--- src/rtl/serial_reg_file_if.sv ---
// Serial access bus of the parametrised register file: frame strobes,
// serial data in/out, frame status and an FSM state tap.
interface serial_reg_file_if;
    logic       WR_EN;
    logic       RD_EN;
    logic       DIN;
    logic       DOUT;
    logic       BUSY;
    logic       ERR;
    logic [1:0] state_dbg;

    modport master (
        output WR_EN, RD_EN, DIN,
        input  DOUT, BUSY, ERR, state_dbg
    );

    modport slave (
        input  WR_EN, RD_EN, DIN,
        output DOUT, BUSY, ERR, state_dbg
    );
endinterface

--- src/rtl/serial_reg_file.sv ---
// Parametrised serial-access register file.
// Frame protocol: WR_EN or RD_EN (exactly one) is sampled in IDLE at E0.
// BUSY then stays high for ADDR_WIDTH address bits plus DATA_WIDTH data bits.
// All serial data is MSB first on DIN/DOUT. A write frame commits the whole
// word at its last edge. A read frame drives DOUT from a registered shifter.
// ERR is a single-cycle pulse after a bad frame: write miss, write to a
// read-only reg, read miss, or both strobes asserted together in IDLE.
// Strobes seen while BUSY are ignored.
module serial_reg_file #(
    parameter int                            N_REG      = 5,
    parameter int                            DATA_WIDTH = 8,
    parameter int                            ADDR_WIDTH = 8,
    parameter logic [N_REG*ADDR_WIDTH-1:0]   ADDR_MAP   = {8'h55, 8'h06, 8'hA1, 8'h78, 8'h34},
    parameter logic [N_REG-1:0]              RO_MASK    = 5'b10000,
    parameter logic [N_REG*DATA_WIDTH-1:0]   RESET_VAL  = {8'h33, 8'h00, 8'h00, 8'h00, 8'h00}
) (
    input  logic                          CLK,
    input  logic                          RSTN,
    serial_reg_file_if.slave              bus,
    output logic [N_REG*DATA_WIDTH-1:0]   REG_Q
);

    localparam int MAXW = (ADDR_WIDTH > DATA_WIDTH) ? ADDR_WIDTH : DATA_WIDTH;
    localparam int CW   = $clog2(MAXW) + 1;
    localparam int IW   = (N_REG > 1) ? $clog2(N_REG) : 1;

    typedef enum logic [1:0] {
        S_IDLE  = 2'd0,
        S_ADDR  = 2'd1,
        S_WDATA = 2'd2,
        S_RDATA = 2'd3
    } state_t;

    state_t                 state;
    state_t                 state_next;
    logic                   start_frame;
    logic                   both_err;
    logic                   phase_end;

    logic                   is_write;
    logic [CW-1:0]          cnt;
    logic [ADDR_WIDTH-2:0]  addr_shift;
    logic [DATA_WIDTH-2:0]  wr_shift;
    logic [DATA_WIDTH-2:0]  rd_shift;
    logic                   dout_q;
    logic                   err_q;
    logic                   hit_q;
    logic                   ro_q;
    logic [IW-1:0]          idx_q;

    logic [ADDR_WIDTH-1:0]  full_addr;
    logic                   dec_hit;
    logic [IW-1:0]          dec_idx;
    logic [DATA_WIDTH-1:0]  rd_val;
    logic                   commit_en;
    logic [DATA_WIDTH-1:0]  wr_word;

    assign phase_end = (cnt == '0);
    assign full_addr = {addr_shift, bus.DIN};
    assign rd_val    = REG_Q[dec_idx*DATA_WIDTH +: DATA_WIDTH];
    assign wr_word   = {wr_shift, bus.DIN};
    assign commit_en = (state == S_WDATA) && phase_end && hit_q && !ro_q;

    assign bus.DOUT      = dout_q;
    assign bus.BUSY      = (state != S_IDLE);
    assign bus.ERR       = err_q;
    assign bus.state_dbg = state;

    // Address decode; scanning from the top down lets the lowest index win on duplicates.
    always_comb begin
        dec_hit = 1'b0;
        dec_idx = '0;
        for (int i = N_REG - 1; i >= 0; i--) begin
            if (ADDR_MAP[i*ADDR_WIDTH +: ADDR_WIDTH] == full_addr) begin
                dec_hit = 1'b1;
                dec_idx = IW'(i);
            end
        end
    end

    // FSM state register.
    always_ff @(posedge CLK or negedge RSTN) begin
        if (!RSTN) begin
            state <= S_IDLE;
        end else begin
            state <= state_next;
        end
    end

    // FSM next state and frame-level strobes.
    always_comb begin
        state_next  = state;
        start_frame = 1'b0;
        both_err    = 1'b0;
        case (state)
            S_IDLE: begin
                if (bus.WR_EN && bus.RD_EN) begin
                    both_err = 1'b1;
                end else if (bus.WR_EN || bus.RD_EN) begin
                    start_frame = 1'b1;
                    state_next  = S_ADDR;
                end
            end
            S_ADDR: begin
                if (phase_end) begin
                    state_next = is_write ? S_WDATA : S_RDATA;
                end
            end
            S_WDATA, S_RDATA: begin
                if (phase_end) begin
                    state_next = S_IDLE;
                end
            end
            default: state_next = S_IDLE;
        endcase
    end

    // Datapath: bit counter, shifters, decode capture, DOUT and ERR registers.
    always_ff @(posedge CLK or negedge RSTN) begin
        if (!RSTN) begin
            is_write   <= 1'b0;
            cnt        <= '0;
            addr_shift <= '0;
            wr_shift   <= '0;
            rd_shift   <= '0;
            dout_q     <= 1'b0;
            err_q      <= 1'b0;
            hit_q      <= 1'b0;
            ro_q       <= 1'b0;
            idx_q      <= '0;
        end else begin
            err_q <= 1'b0;
            case (state)
                S_IDLE: begin
                    dout_q <= 1'b0;
                    if (both_err) begin
                        err_q <= 1'b1;
                    end
                    if (start_frame) begin
                        is_write <= bus.WR_EN;
                        cnt      <= CW'(ADDR_WIDTH - 1);
                    end
                end
                S_ADDR: begin
                    addr_shift <= (ADDR_WIDTH-1)'({addr_shift, bus.DIN});
                    if (phase_end) begin
                        cnt   <= CW'(DATA_WIDTH - 1);
                        hit_q <= dec_hit;
                        idx_q <= dec_idx;
                        ro_q  <= dec_hit && RO_MASK[dec_idx];
                        if (!is_write) begin
                            // First bit goes straight to DOUT; the rest wait in the shifter.
                            dout_q   <= dec_hit ? rd_val[DATA_WIDTH-1] : 1'b0;
                            rd_shift <= dec_hit ? rd_val[DATA_WIDTH-2:0] : '0;
                        end
                    end else begin
                        cnt <= cnt - CW'(1);
                    end
                end
                S_WDATA: begin
                    wr_shift <= (DATA_WIDTH-1)'({wr_shift, bus.DIN});
                    if (phase_end) begin
                        err_q <= !hit_q || ro_q;
                    end else begin
                        cnt <= cnt - CW'(1);
                    end
                end
                S_RDATA: begin
                    if (phase_end) begin
                        dout_q <= 1'b0;
                        err_q  <= !hit_q;
                    end else begin
                        dout_q   <= rd_shift[DATA_WIDTH-2];
                        rd_shift <= (DATA_WIDTH-1)'({rd_shift, 1'b0});
                        cnt      <= cnt - CW'(1);
                    end
                end
                default: dout_q <= 1'b0;
            endcase
        end
    end

    // Register storage: read-only regs are tied to their reset value, writable
    // regs load the staged word only at the commit edge.
    for (genvar g = 0; g < N_REG; g++) begin : g_reg
        if (RO_MASK[g]) begin : g_ro
            assign REG_Q[g*DATA_WIDTH +: DATA_WIDTH] = RESET_VAL[g*DATA_WIDTH +: DATA_WIDTH];
        end else begin : g_rw
            logic [DATA_WIDTH-1:0] q;
            // Commit the staged word when this reg is the decoded target.
            always_ff @(posedge CLK or negedge RSTN) begin
                if (!RSTN) begin
                    q <= RESET_VAL[g*DATA_WIDTH +: DATA_WIDTH];
                end else if (commit_en && (idx_q == IW'(g))) begin
                    q <= wr_word;
                end
            end
            assign REG_Q[g*DATA_WIDTH +: DATA_WIDTH] = q;
        end
    end

endmodule

--- src/flat_wrapper.sv ---
// flat-port wrapper written by rule: the top's interface ports become plain ports
module serial_reg_file_flat 
#(
    parameter int                            N_REG      = 5,
    parameter int                            DATA_WIDTH = 8,
    parameter int                            ADDR_WIDTH = 8,
    parameter logic [N_REG*ADDR_WIDTH-1:0]   ADDR_MAP   = {8'h55, 8'h06, 8'hA1, 8'h78, 8'h34},
    parameter logic [N_REG-1:0]              RO_MASK    = 5'b10000,
    parameter logic [N_REG*DATA_WIDTH-1:0]   RESET_VAL  = {8'h33, 8'h00, 8'h00, 8'h00, 8'h00}
)
  (CLK, RSTN, REG_Q, bus_WR_EN, bus_RD_EN, bus_DIN, bus_DOUT, bus_BUSY, bus_ERR, bus_state_dbg);
  serial_reg_file_if bus_i ();
  input  logic CLK;
  input  logic RSTN;
  output logic [N_REG*DATA_WIDTH-1:0] REG_Q;
  input wire logic [$bits(bus_i.WR_EN)-1:0] bus_WR_EN;
  input wire logic [$bits(bus_i.RD_EN)-1:0] bus_RD_EN;
  input wire logic [$bits(bus_i.DIN)-1:0] bus_DIN;
  output wire logic [$bits(bus_i.DOUT)-1:0] bus_DOUT;
  output wire logic [$bits(bus_i.BUSY)-1:0] bus_BUSY;
  output wire logic [$bits(bus_i.ERR)-1:0] bus_ERR;
  output wire logic [$bits(bus_i.state_dbg)-1:0] bus_state_dbg;
  assign bus_i.WR_EN = bus_WR_EN;
  assign bus_i.RD_EN = bus_RD_EN;
  assign bus_i.DIN = bus_DIN;
  assign bus_DOUT = bus_i.DOUT;
  assign bus_BUSY = bus_i.BUSY;
  assign bus_ERR = bus_i.ERR;
  assign bus_state_dbg = bus_i.state_dbg;
  serial_reg_file #(.N_REG(N_REG), .DATA_WIDTH(DATA_WIDTH), .ADDR_WIDTH(ADDR_WIDTH), .ADDR_MAP(ADDR_MAP), .RO_MASK(RO_MASK), .RESET_VAL(RESET_VAL)) u_core (.CLK(CLK), .RSTN(RSTN), .bus(bus_i), .REG_Q(REG_Q));
endmodule
--- config.mk ---
export PLATFORM = ihp-sg13g2
export DESIGN_NAME = serial_reg_file_flat
export DESIGN_NICKNAME = d
export VERILOG_FILES = /design/src/rtl/serial_reg_file_if.sv /design/src/rtl/serial_reg_file.sv /design/src/flat_wrapper.sv
export SDC_FILE = /design/constraint.sdc
export NUM_CORES = 1
export LEC_CHECK = 0
export ABC_CLOCK_PERIOD_IN_PS = 1600
export CAP_MARGIN = 10
export CORE_MARGIN = 25
export CORE_UTILIZATION = 61
export DETAILED_ROUTE_END_ITERATION = 16
export DONT_BUFFER_PORTS = 1
export PLACE_DENSITY = 0.84
export SETUP_SLACK_MARGIN = 0.5
export SYNTH_ARGS = -nofsm -noshare
export SYNTH_HDL_FRONTEND = slang
export SYNTH_SLANG_ARGS = --single-unit
export TNS_END_PERCENT = 30
--- constraint.sdc ---
create_clock -name CLK -period 1.6 [get_ports CLK]
set_input_delay 0.08 -clock CLK [delete_from_list [all_inputs] [get_ports CLK]]
set_output_delay 0.08 -clock CLK [all_outputs]
set_load 0.01 [all_outputs]
==> results of run 1 <==
[report_power, final]
part           total [uW]  internal, uW  switching (uW)
registers            3030          2760             270
logic                1130           559             572
clock network        1260           779             479
[synthesized netlist by cell type, drive strengths merged]
cell type,count,share of area
nor2b,13,0.025
mux2,51,0.16
nand3b,1,0.0022
nand2b,3,0.0047
buf,20,0.032
or4,1,0.0025
a22oi,9,0.017
inv,13,0.012
a221oi,3,0.0075
a21o,5,0.011
and2,7,0.011
tielo,1,0.0012
tiehi,1,0.0012
xnor2,1,0.0025
a21oi,6,0.010
o21ai,43,0.067
nand2,16,0.021
nand4,5,0.0093
and4,1,0.0025
nand3,3,0.0047
dfrbpq,66,0.55
nor4,2,0.0056
nor2,18,0.023
and3,3,0.0065
nor3,4,0.0075
[cell families (layout without fill, tap and decap cells)]
group / after synthesis / in the layout / share of synthesized area
muxes: 51 / 51 / 0.159
xor gates and xnor gates: 1 / 1 / 0.00249
and+or+nand+nor: 77 / 77 / 0.125
buffers and inverters: 33 / 105 / 0.0442
other: 2 / 8 / 0.00249
DFF: 66 / 66 / 0.555
AOI/OAI and AO/OA: 66 / 66 / 0.112
[worst min path at each step]
stage          cells after the start                   endpoint
3_3_place_gp                       1            u_core.is_write
5_1_grt                            0  u_core.g_reg[3].g_rw.q[6]
4_1_cts                            0         u_core.wr_shift[5]
2_1_floorplan                      0       u_core.addr_shift[6]
6_report                           0  u_core.g_reg[2].g_rw.q[6]
3_5_place_dp                       1            u_core.is_write
[metal layers]
| metal | routed length, um | vias to the layer above | GRT usage | part of all wire |
|---|---|---|---|---|
| Metal1 | - | 1231 | - | - |
| Metal2 | 6100 | 1176 | 0.187 | 0.54 |
| Metal3 | 4670 | 92 | 0.106 | 0.41 |
| Metal4 | 514 | 2 | 0.00211 | 0.045 |
| Metal5 | 21 | - | 0 | 0.0019 |
[repair_timing]
item                       CTS  global route
setup buffers               33            13
gates resized for setup     28             9
pin swaps                   21            14
setup endpoints to repair   48            56
hold endpoints to repair    76            66
[critical path, delay by kind of cell, from the launching register on]
family | cells | cell delay, ns
and+or+nand+nor | 3 | 0.43
AOI/OAI and AO/OA | 3 | 0.38
DFF | 1 | 0.19
buffers and inverters | 1 | 0.13
[sequential cells by signal, indices dropped and copies added, names as in the netlist]
name and cells:
u_core.idx_q 2, u_core.bus.ERR 1, u_core.bus.state_dbg 2, u_core.wr_shift 7
u_core.rd_shift 7, u_core.g.g_rw.q 32, u_core.addr_shift 7, u_core.cnt 4
u_core.is_write 1, u_core.bus.DOUT 1, u_core.ro_q 1, u_core.hit_q 1
[per-stage QoR]
stage                     utilization  power, uW  setup slack [ns]  hold slack (ns)  cell area [sq um]
after global placement          0.632       3850             0.211            0.207               5800
after detailed placement        0.632       3900             0.108            0.212               5800
after global routing            0.748       5660             0.222           -0.152               6850
after CTS                       0.733       5330             0.405           -0.135               6720
after floorplan                     -       3700             0.413            0.177               5910
final                           0.748       5420             0.330           -0.147               6850
[final cells by class]
cell class,instances,area [sq um],area share
clock buffer,17,392,0.0572
clock inverter,14,76.2,0.0111
multi-input combinational,195,2370,0.346
inverter,13,72.6,0.0106
tie,8,58.1,0.00847
timing repair buffer,61,624,0.0911
sequential,66,3260,0.475
==> impl_summary.log, run 1 <==
[metrics] result of the run: finished, violations left
[metrics] violated checks: negative hold slack, max-fanout violations
[metrics] H-tree levels: 4
[metrics] worst flop-to-flop path startpoint: u_core.addr_shift[4]
[metrics] y dimension of the die: between 100 and 150 um
[metrics] DR WL/cell: a little over 30 um
[metrics] CP Capture Type: register
[metrics] Crit Path Max Fanout: 7
[metrics] total standard cell area after synthesis: about 5800 sq um
[metrics] class of the worst hold path: primary input to async pin
[metrics] placed insts: roughly 290
[metrics] Synth cell types: 35
[metrics] DR pass1 iterations: 4
[metrics] antenna diode count: 0
[metrics] transition time at the pin with the least slew margin: approximately 0.27 ns
[metrics] reg-to-reg setup timing slack: roughly 0.33 ns
[metrics] Detailed Route Iter0 Violations: about 220
[metrics] TritonCTS clock tree: done
[metrics] maximum resistive drop on vdd: roughly 0.0066 V
[metrics] ANT nets after route: 0
[metrics] overall die width: approximately 150 um
[metrics] max_slew headroom: 0.893
[metrics] capturing instance or port of the critical path: u_core.bus.DOUT
[metrics] leakage power summed over all cells: between 0.15 and 0.2 uW
[metrics] ports placed on the boundary: 50
[metrics] total number of yosys warnings: 1
[metrics] Area growth syn-to-layout: 17.5%
[metrics] Worst Setup Path Type: register to register
[metrics] fraction of the cycle the final worst path needs: 0.793
[metrics] count of fill cells added during filler insertion: 350
[metrics] most prevalent standard cell on the critical path: sg13g2_o21ai_1
[metrics] Root Buffer: sg13g2_buf_4
[metrics] number of global-route vias before repair: around 2400
[metrics] Synth Area per Inst: 19.7 sq um
[metrics] TritonCTS Sinks: 66
[metrics] total grt overflow: 0
[metrics] clock-pin slew on the worst setup and hold paths: 0.03 ns
[metrics] setup repair after global routing missed its margin: true
[metrics] Crit path arrival time: 1.46 ns
[metrics] most frequent cells in the layout: sg13g2_dfrbpq_1, sg13g2_mux2_1, sg13g2_o21ai_1
[metrics] min cycle time layout: about 1.3 ns
[metrics] standard-cell row count: 25
[metrics] longest individual stage delay on the worst path: between 0.15 and 0.2 ns
[metrics] DP Wirelength: between 7000 and 8000 um
[metrics] area of the die: about 22000 sq um
[metrics] number of instances in the synthesized netlist: approximately 300
[metrics] cell with the largest stage delay on the worst path: sg13g2_dfrbpq_2
[metrics] number of buffers added by the clock tree synthesis step: 17
[metrics] quantity of hold-fixing buffers added after cts: 3
[metrics] critical path launch point: u_core.addr_shift[4]
[metrics] fin. max-slew vios: 0
[metrics] clock latency of the later-clocked register in the worst-skew pair: 0.33 ns
[metrics] CP Cell Sequence: nor2b_2 -> nand4_1 -> o21ai_1 -> a21o_1 -> nand3_1 -> buf_4 -> o21ai_1
[metrics] smallest hold slack: -0.147 ns
[metrics] net count of the finished layout: between 300 and 400
[metrics] largest net degree at the start of global routing: 67
[metrics] post-route setup TNS: 0 ns
[metrics] global-route wire length before repair: between 15000 and 20000 um
[metrics] vias per cell: 6.69
[metrics] effective utilization at floorplan: 0.636
[metrics] antenna violations before repair: 0
[metrics] tap cell count: 0
[metrics] count of buffers from port buffering: 0
[metrics] Max clock buf depth: 2
[metrics] max cap viols: 0
[metrics] share of layout cells above drive strength 1: 0.201
[metrics] Fmax achieved: between 700 and 800 MHz
[metrics] remaining design rule violation count: 0
[metrics] Final Routed Wirelength: roughly 11000 um
[metrics] R2R depth: 7
[metrics] crit start category: register
[metrics] Max Clock Skew: about 0.0034 ns
[metrics] routability cong.: between 0.5 and 0.6
[metrics] sequential share of the synthesized area: 0.555
[metrics] post-synthesis sequential element count: 66
[metrics] non-filler cells in the finished layout: between 300 and 400
[metrics] Critical R2R Capture: u_core.bus.DOUT
[metrics] Global Route Usage Sum: 0.0712
[metrics] via count: 2501
[metrics] pins over their fanout limit: 1
[metrics] final number of hold-violating endpoints: 66
[metrics] area of the core: 9160 sq um
[metrics] data required time at the worst endpoint: 1.79 ns
[metrics] number of endpoints failing setup at the final stage: 0
[metrics] Power per Cell Area: roughly 800 nW/um^2
[metrics] commonest non-fill, non-tap cell in the layout: sg13g2_dfrbpq_1
Note: power is estimated with default switching activity, not from simulation.
==> inputs of run 2 (changes only) <==
--- a/config.mk
+++ b/config.mk
@@ -5,7 +5,7 @@
 export SDC_FILE = /design/constraint.sdc
 export NUM_CORES = 1
 export LEC_CHECK = 0
-export ABC_CLOCK_PERIOD_IN_PS = 1600
+export ABC_CLOCK_PERIOD_IN_PS = 1230
 export CAP_MARGIN = 10
 export CORE_MARGIN = 25
 export CORE_UTILIZATION = 61
==> constraint.sdc (replaced) <==
create_clock -name CLK -period 1.23 [get_ports CLK]
set_input_delay 0.0615 -clock CLK [delete_from_list [all_inputs] [get_ports CLK]]
set_output_delay 0.0615 -clock CLK [all_outputs]
set_load 0.01 [all_outputs]
==> run 2 against run 1 <==
The run ends with negative hold slack, max-fanout violations, negative setup slack unresolved. Largest power group unchanged. Count of clock-buffer cells in the layout increased by 1. Via count increased by 0.48%. Largest cell class unchanged. Critical endpoint is now u_core.rd_shift[6]. Wire length increased by 5.0%. Global-route usage increased by 0.24 points. Highest routed layer is now Metal4.
==> impl_summary.log, run 2 (synthesized netlist as in run 1, its figures left out) <==
[metrics] CP Capture Type: register
[metrics] pins over their fanout limit: 1
[metrics] register with the highest flop count: u_core.g.g_rw.q
[metrics] Detailed Route Iter0 Violations: between 200 and 300
[metrics] data required time at the worst endpoint: roughly 1.4 ns
[metrics] tap cell count: 0
[metrics] transition time at the pin with the least slew margin: between 0.2 and 0.25 ns
[metrics] Top Family by Delay on Critical Path: compound AO/OA/AOI/OAI gates
[metrics] Metal4 wire len: about 550 um
[metrics] Power per Cell Area: roughly 1000 nW/um^2
[metrics] max_slew headroom: 0.910
[metrics] Seq pwr share: 0.539
[metrics] R2R depth: 9
[metrics] crit start category: register
[metrics] final number of hold-violating endpoints: between 60 and 70
[metrics] DR WL/cell: around 31 um
[metrics] total grt overflow: 0
[metrics] Final Routed Wirelength: between 10000 and 15000 um
[metrics] flip-flop count of the largest register after layout: 32
[metrics] clock-pin slew on the worst setup and hold paths: roughly 0.03 ns
[metrics] violated checks: negative hold slack, max-fanout violations, negative setup slack
[metrics] share of power burned in the clock network: 0.224
[metrics] y dimension of the die: approximately 150 um
[metrics] Worst Setup Path Type: register to register
[metrics] quantity of hold-fixing buffers added after cts: 3
[metrics] Max Clock Skew: ~0.0060 ns
[metrics] TritonCTS Sinks: 66
[metrics] standard-cell row count: 25
[metrics] most frequent cells in the layout: sg13g2_dfrbpq_1, sg13g2_mux2_1, sg13g2_buf_1
[metrics] worst flop-to-flop path startpoint: u_core.addr_shift[5]
[metrics] Post-Place Setup Slack: -0.0153 ns
[metrics] antenna violations before repair: 0
[metrics] area of the die: about 22000 sq um
[metrics] reg-to-reg setup timing slack: -0.02 ns
[metrics] global-route wire length before repair: 17600 um
[metrics] number of global-route vias before repair: 2482
[metrics] Crit path arrival time: approximately 1.5 ns
[metrics] Root Buffer: sg13g2_buf_4
[metrics] cell with the largest stage delay on the worst path: sg13g2_dfrbpq_2
[metrics] smallest hold slack: -0.166 ns
[metrics] max cap viols: 0
[metrics] ports placed on the boundary: 50
[metrics] result of the run: finished, violations left
[metrics] TritonCTS clock tree: done
[metrics] min setup slack post-route: -0.0192 ns
[metrics] combinational cell fraction of total power: 0.237
[metrics] Fmax achieved: between 800 and 900 MHz
[metrics] via count: about 2500
[metrics] longest individual stage delay on the worst path: 0.21 ns
[metrics] effective utilization at floorplan: 0.636
[metrics] routability cong.: roughly 0.5
[metrics] NetSw: between 1500 and 2000 uW
[metrics] Max clock buf depth: 2
[metrics] overall die width: roughly 150 um
[metrics] net count of the finished layout: 380
[metrics] area of the core: ~9200 sq um
[metrics] remaining design rule violation count: 0
[metrics] antenna diode count: 0
[metrics] Final Power: approximately 7300 uW
[metrics] largest net degree at the start of global routing: 67
[metrics] vias per cell: 6.48
[metrics] Area growth syn-to-layout: 23.2%
[metrics] share of layout cells above drive strength 1: 0.229
[metrics] Critical R2R Capture: u_core.rd_shift[6]
[metrics] CP Cell Sequence: nor2b_2 -> buf_1 -> a22oi_1 -> o21ai_1 -> buf_1 -> nand2_2 -> buf_4 -> a22oi_1 -> o21ai_1
[metrics] Internal Power: 5540 uW
[metrics] clock latency of the later-clocked register in the worst-skew pair: between 0.3 and 0.4 ns
[metrics] leakage power summed over all cells: about 0.19 uW
[metrics] fin. max-slew vios: 0
[metrics] fraction of the cycle the final worst path needs: 1.02
[metrics] number of endpoints failing setup at the final stage: 1
[metrics] Global Route Usage Sum: 0.0736
[metrics] min cycle time layout: about 1.2 ns
[metrics] Detail Route Metal3 WL: approximately 4800 um
[metrics] commonest non-fill, non-tap cell in the layout: sg13g2_dfrbpq_1
[metrics] H-tree levels: 4
[metrics] ANT nets after route: 0
[metrics] routed length on Metal2: roughly 6600 um
[metrics] class of the worst hold path: primary input to async pin
[metrics] setup repair after global routing missed its margin: true
[metrics] switching share of power: 0.244
[metrics] count of buffers from port buffering: 0
[metrics] DR pass1 iterations: 4
[metrics] crit path buf inv count: 3
[metrics] Crit Path Max Fanout: 5
[metrics] maximum resistive drop on vdd: 0.00735 V
[metrics] DP Wirelength: 7360 um
[metrics] number of buffers added by the clock tree synthesis step: 17
-- run 2: through the flow --
step	instance area, sq um	cells	util	TNS, ns
2_1_floorplan	5930	302	-	0
3_3_place_gp	5950	305	0.650	0
3_5_place_dp	5950	305	0.650	-0.0176
4_1_cts	6950	378	0.758	0
5_1_grt	7180	388	0.784	-0.384
6_report	7180	388	0.784	-0.0192
-- run 2: worst max path at each step --
stage,from,to,slack [ns],depth (start not counted)
3_5_place_dp,u_core.cnt[0],u_core.rd_shift[1],-0.02,6
5_1_grt,u_core.addr_shift[5],u_core.ro_q,-0.09,11
2_1_floorplan,u_core.bus.state_dbg[1],u_core.g_reg[0].g_rw.q[0],0.04,5
4_1_cts,u_core.addr_shift[1],u_core.rd_shift[6],0.04,7
3_3_place_gp,u_core.cnt[0],u_core.rd_shift[0],0.02,6
6_report,u_core.addr_shift[5],u_core.rd_shift[6],-0.02,9
-- run 2: area by class of cell --
cell class	instances	area, sq um
tie	8	58.1
timing repair buffer	74	913
sequential	66	3260
fill	310	1980
multi-input combinational	195	2400
inverter	13	72.6
clock inverter	14	76.2
clock buffer	18	399
-- run 2: power by group through the flow --
stage	Combinational, uW	Clock, uW	Sequential [uW]
2_1_floorplan	953	0	3870
3_3_place_gp	1140	0	3950
3_5_place_dp	1190	0	3960
4_1_cts	1560	1660	3930
5_1_grt	1890	1760	4010
6_report	1740	1640	3950
-- run 2: repair_timing --
action | in CTS | in global routing
setup buffers | 38 | 10
pin swaps | 14 | 24
endpoints found under the setup margin | 69 | 68
resized for setup | 32 | 23
hold endpoints to repair | 76 | 66
-- run 2: worst register-to-register path, stage delays in order (launching register included) --
cell             delay, ns
sg13g2_dfrbpq_2       0.21
sg13g2_nor2b_2        0.14
sg13g2_buf_1          0.08
sg13g2_a22oi_1        0.06
sg13g2_o21ai_1        0.14
sg13g2_buf_1          0.11
sg13g2_nand2_2        0.08
sg13g2_buf_4          0.11
sg13g2_a22oi_1        0.13
sg13g2_o21ai_1        0.08
-- run 2: metal layers --
layer	global-route usage	share of wire	vias to the layer above
Metal3	0.106	0.40	96
Metal1	-	-	1256
Metal5	0	0	-
Metal2	0.199	0.55	1161
Metal4	0	0.046	0
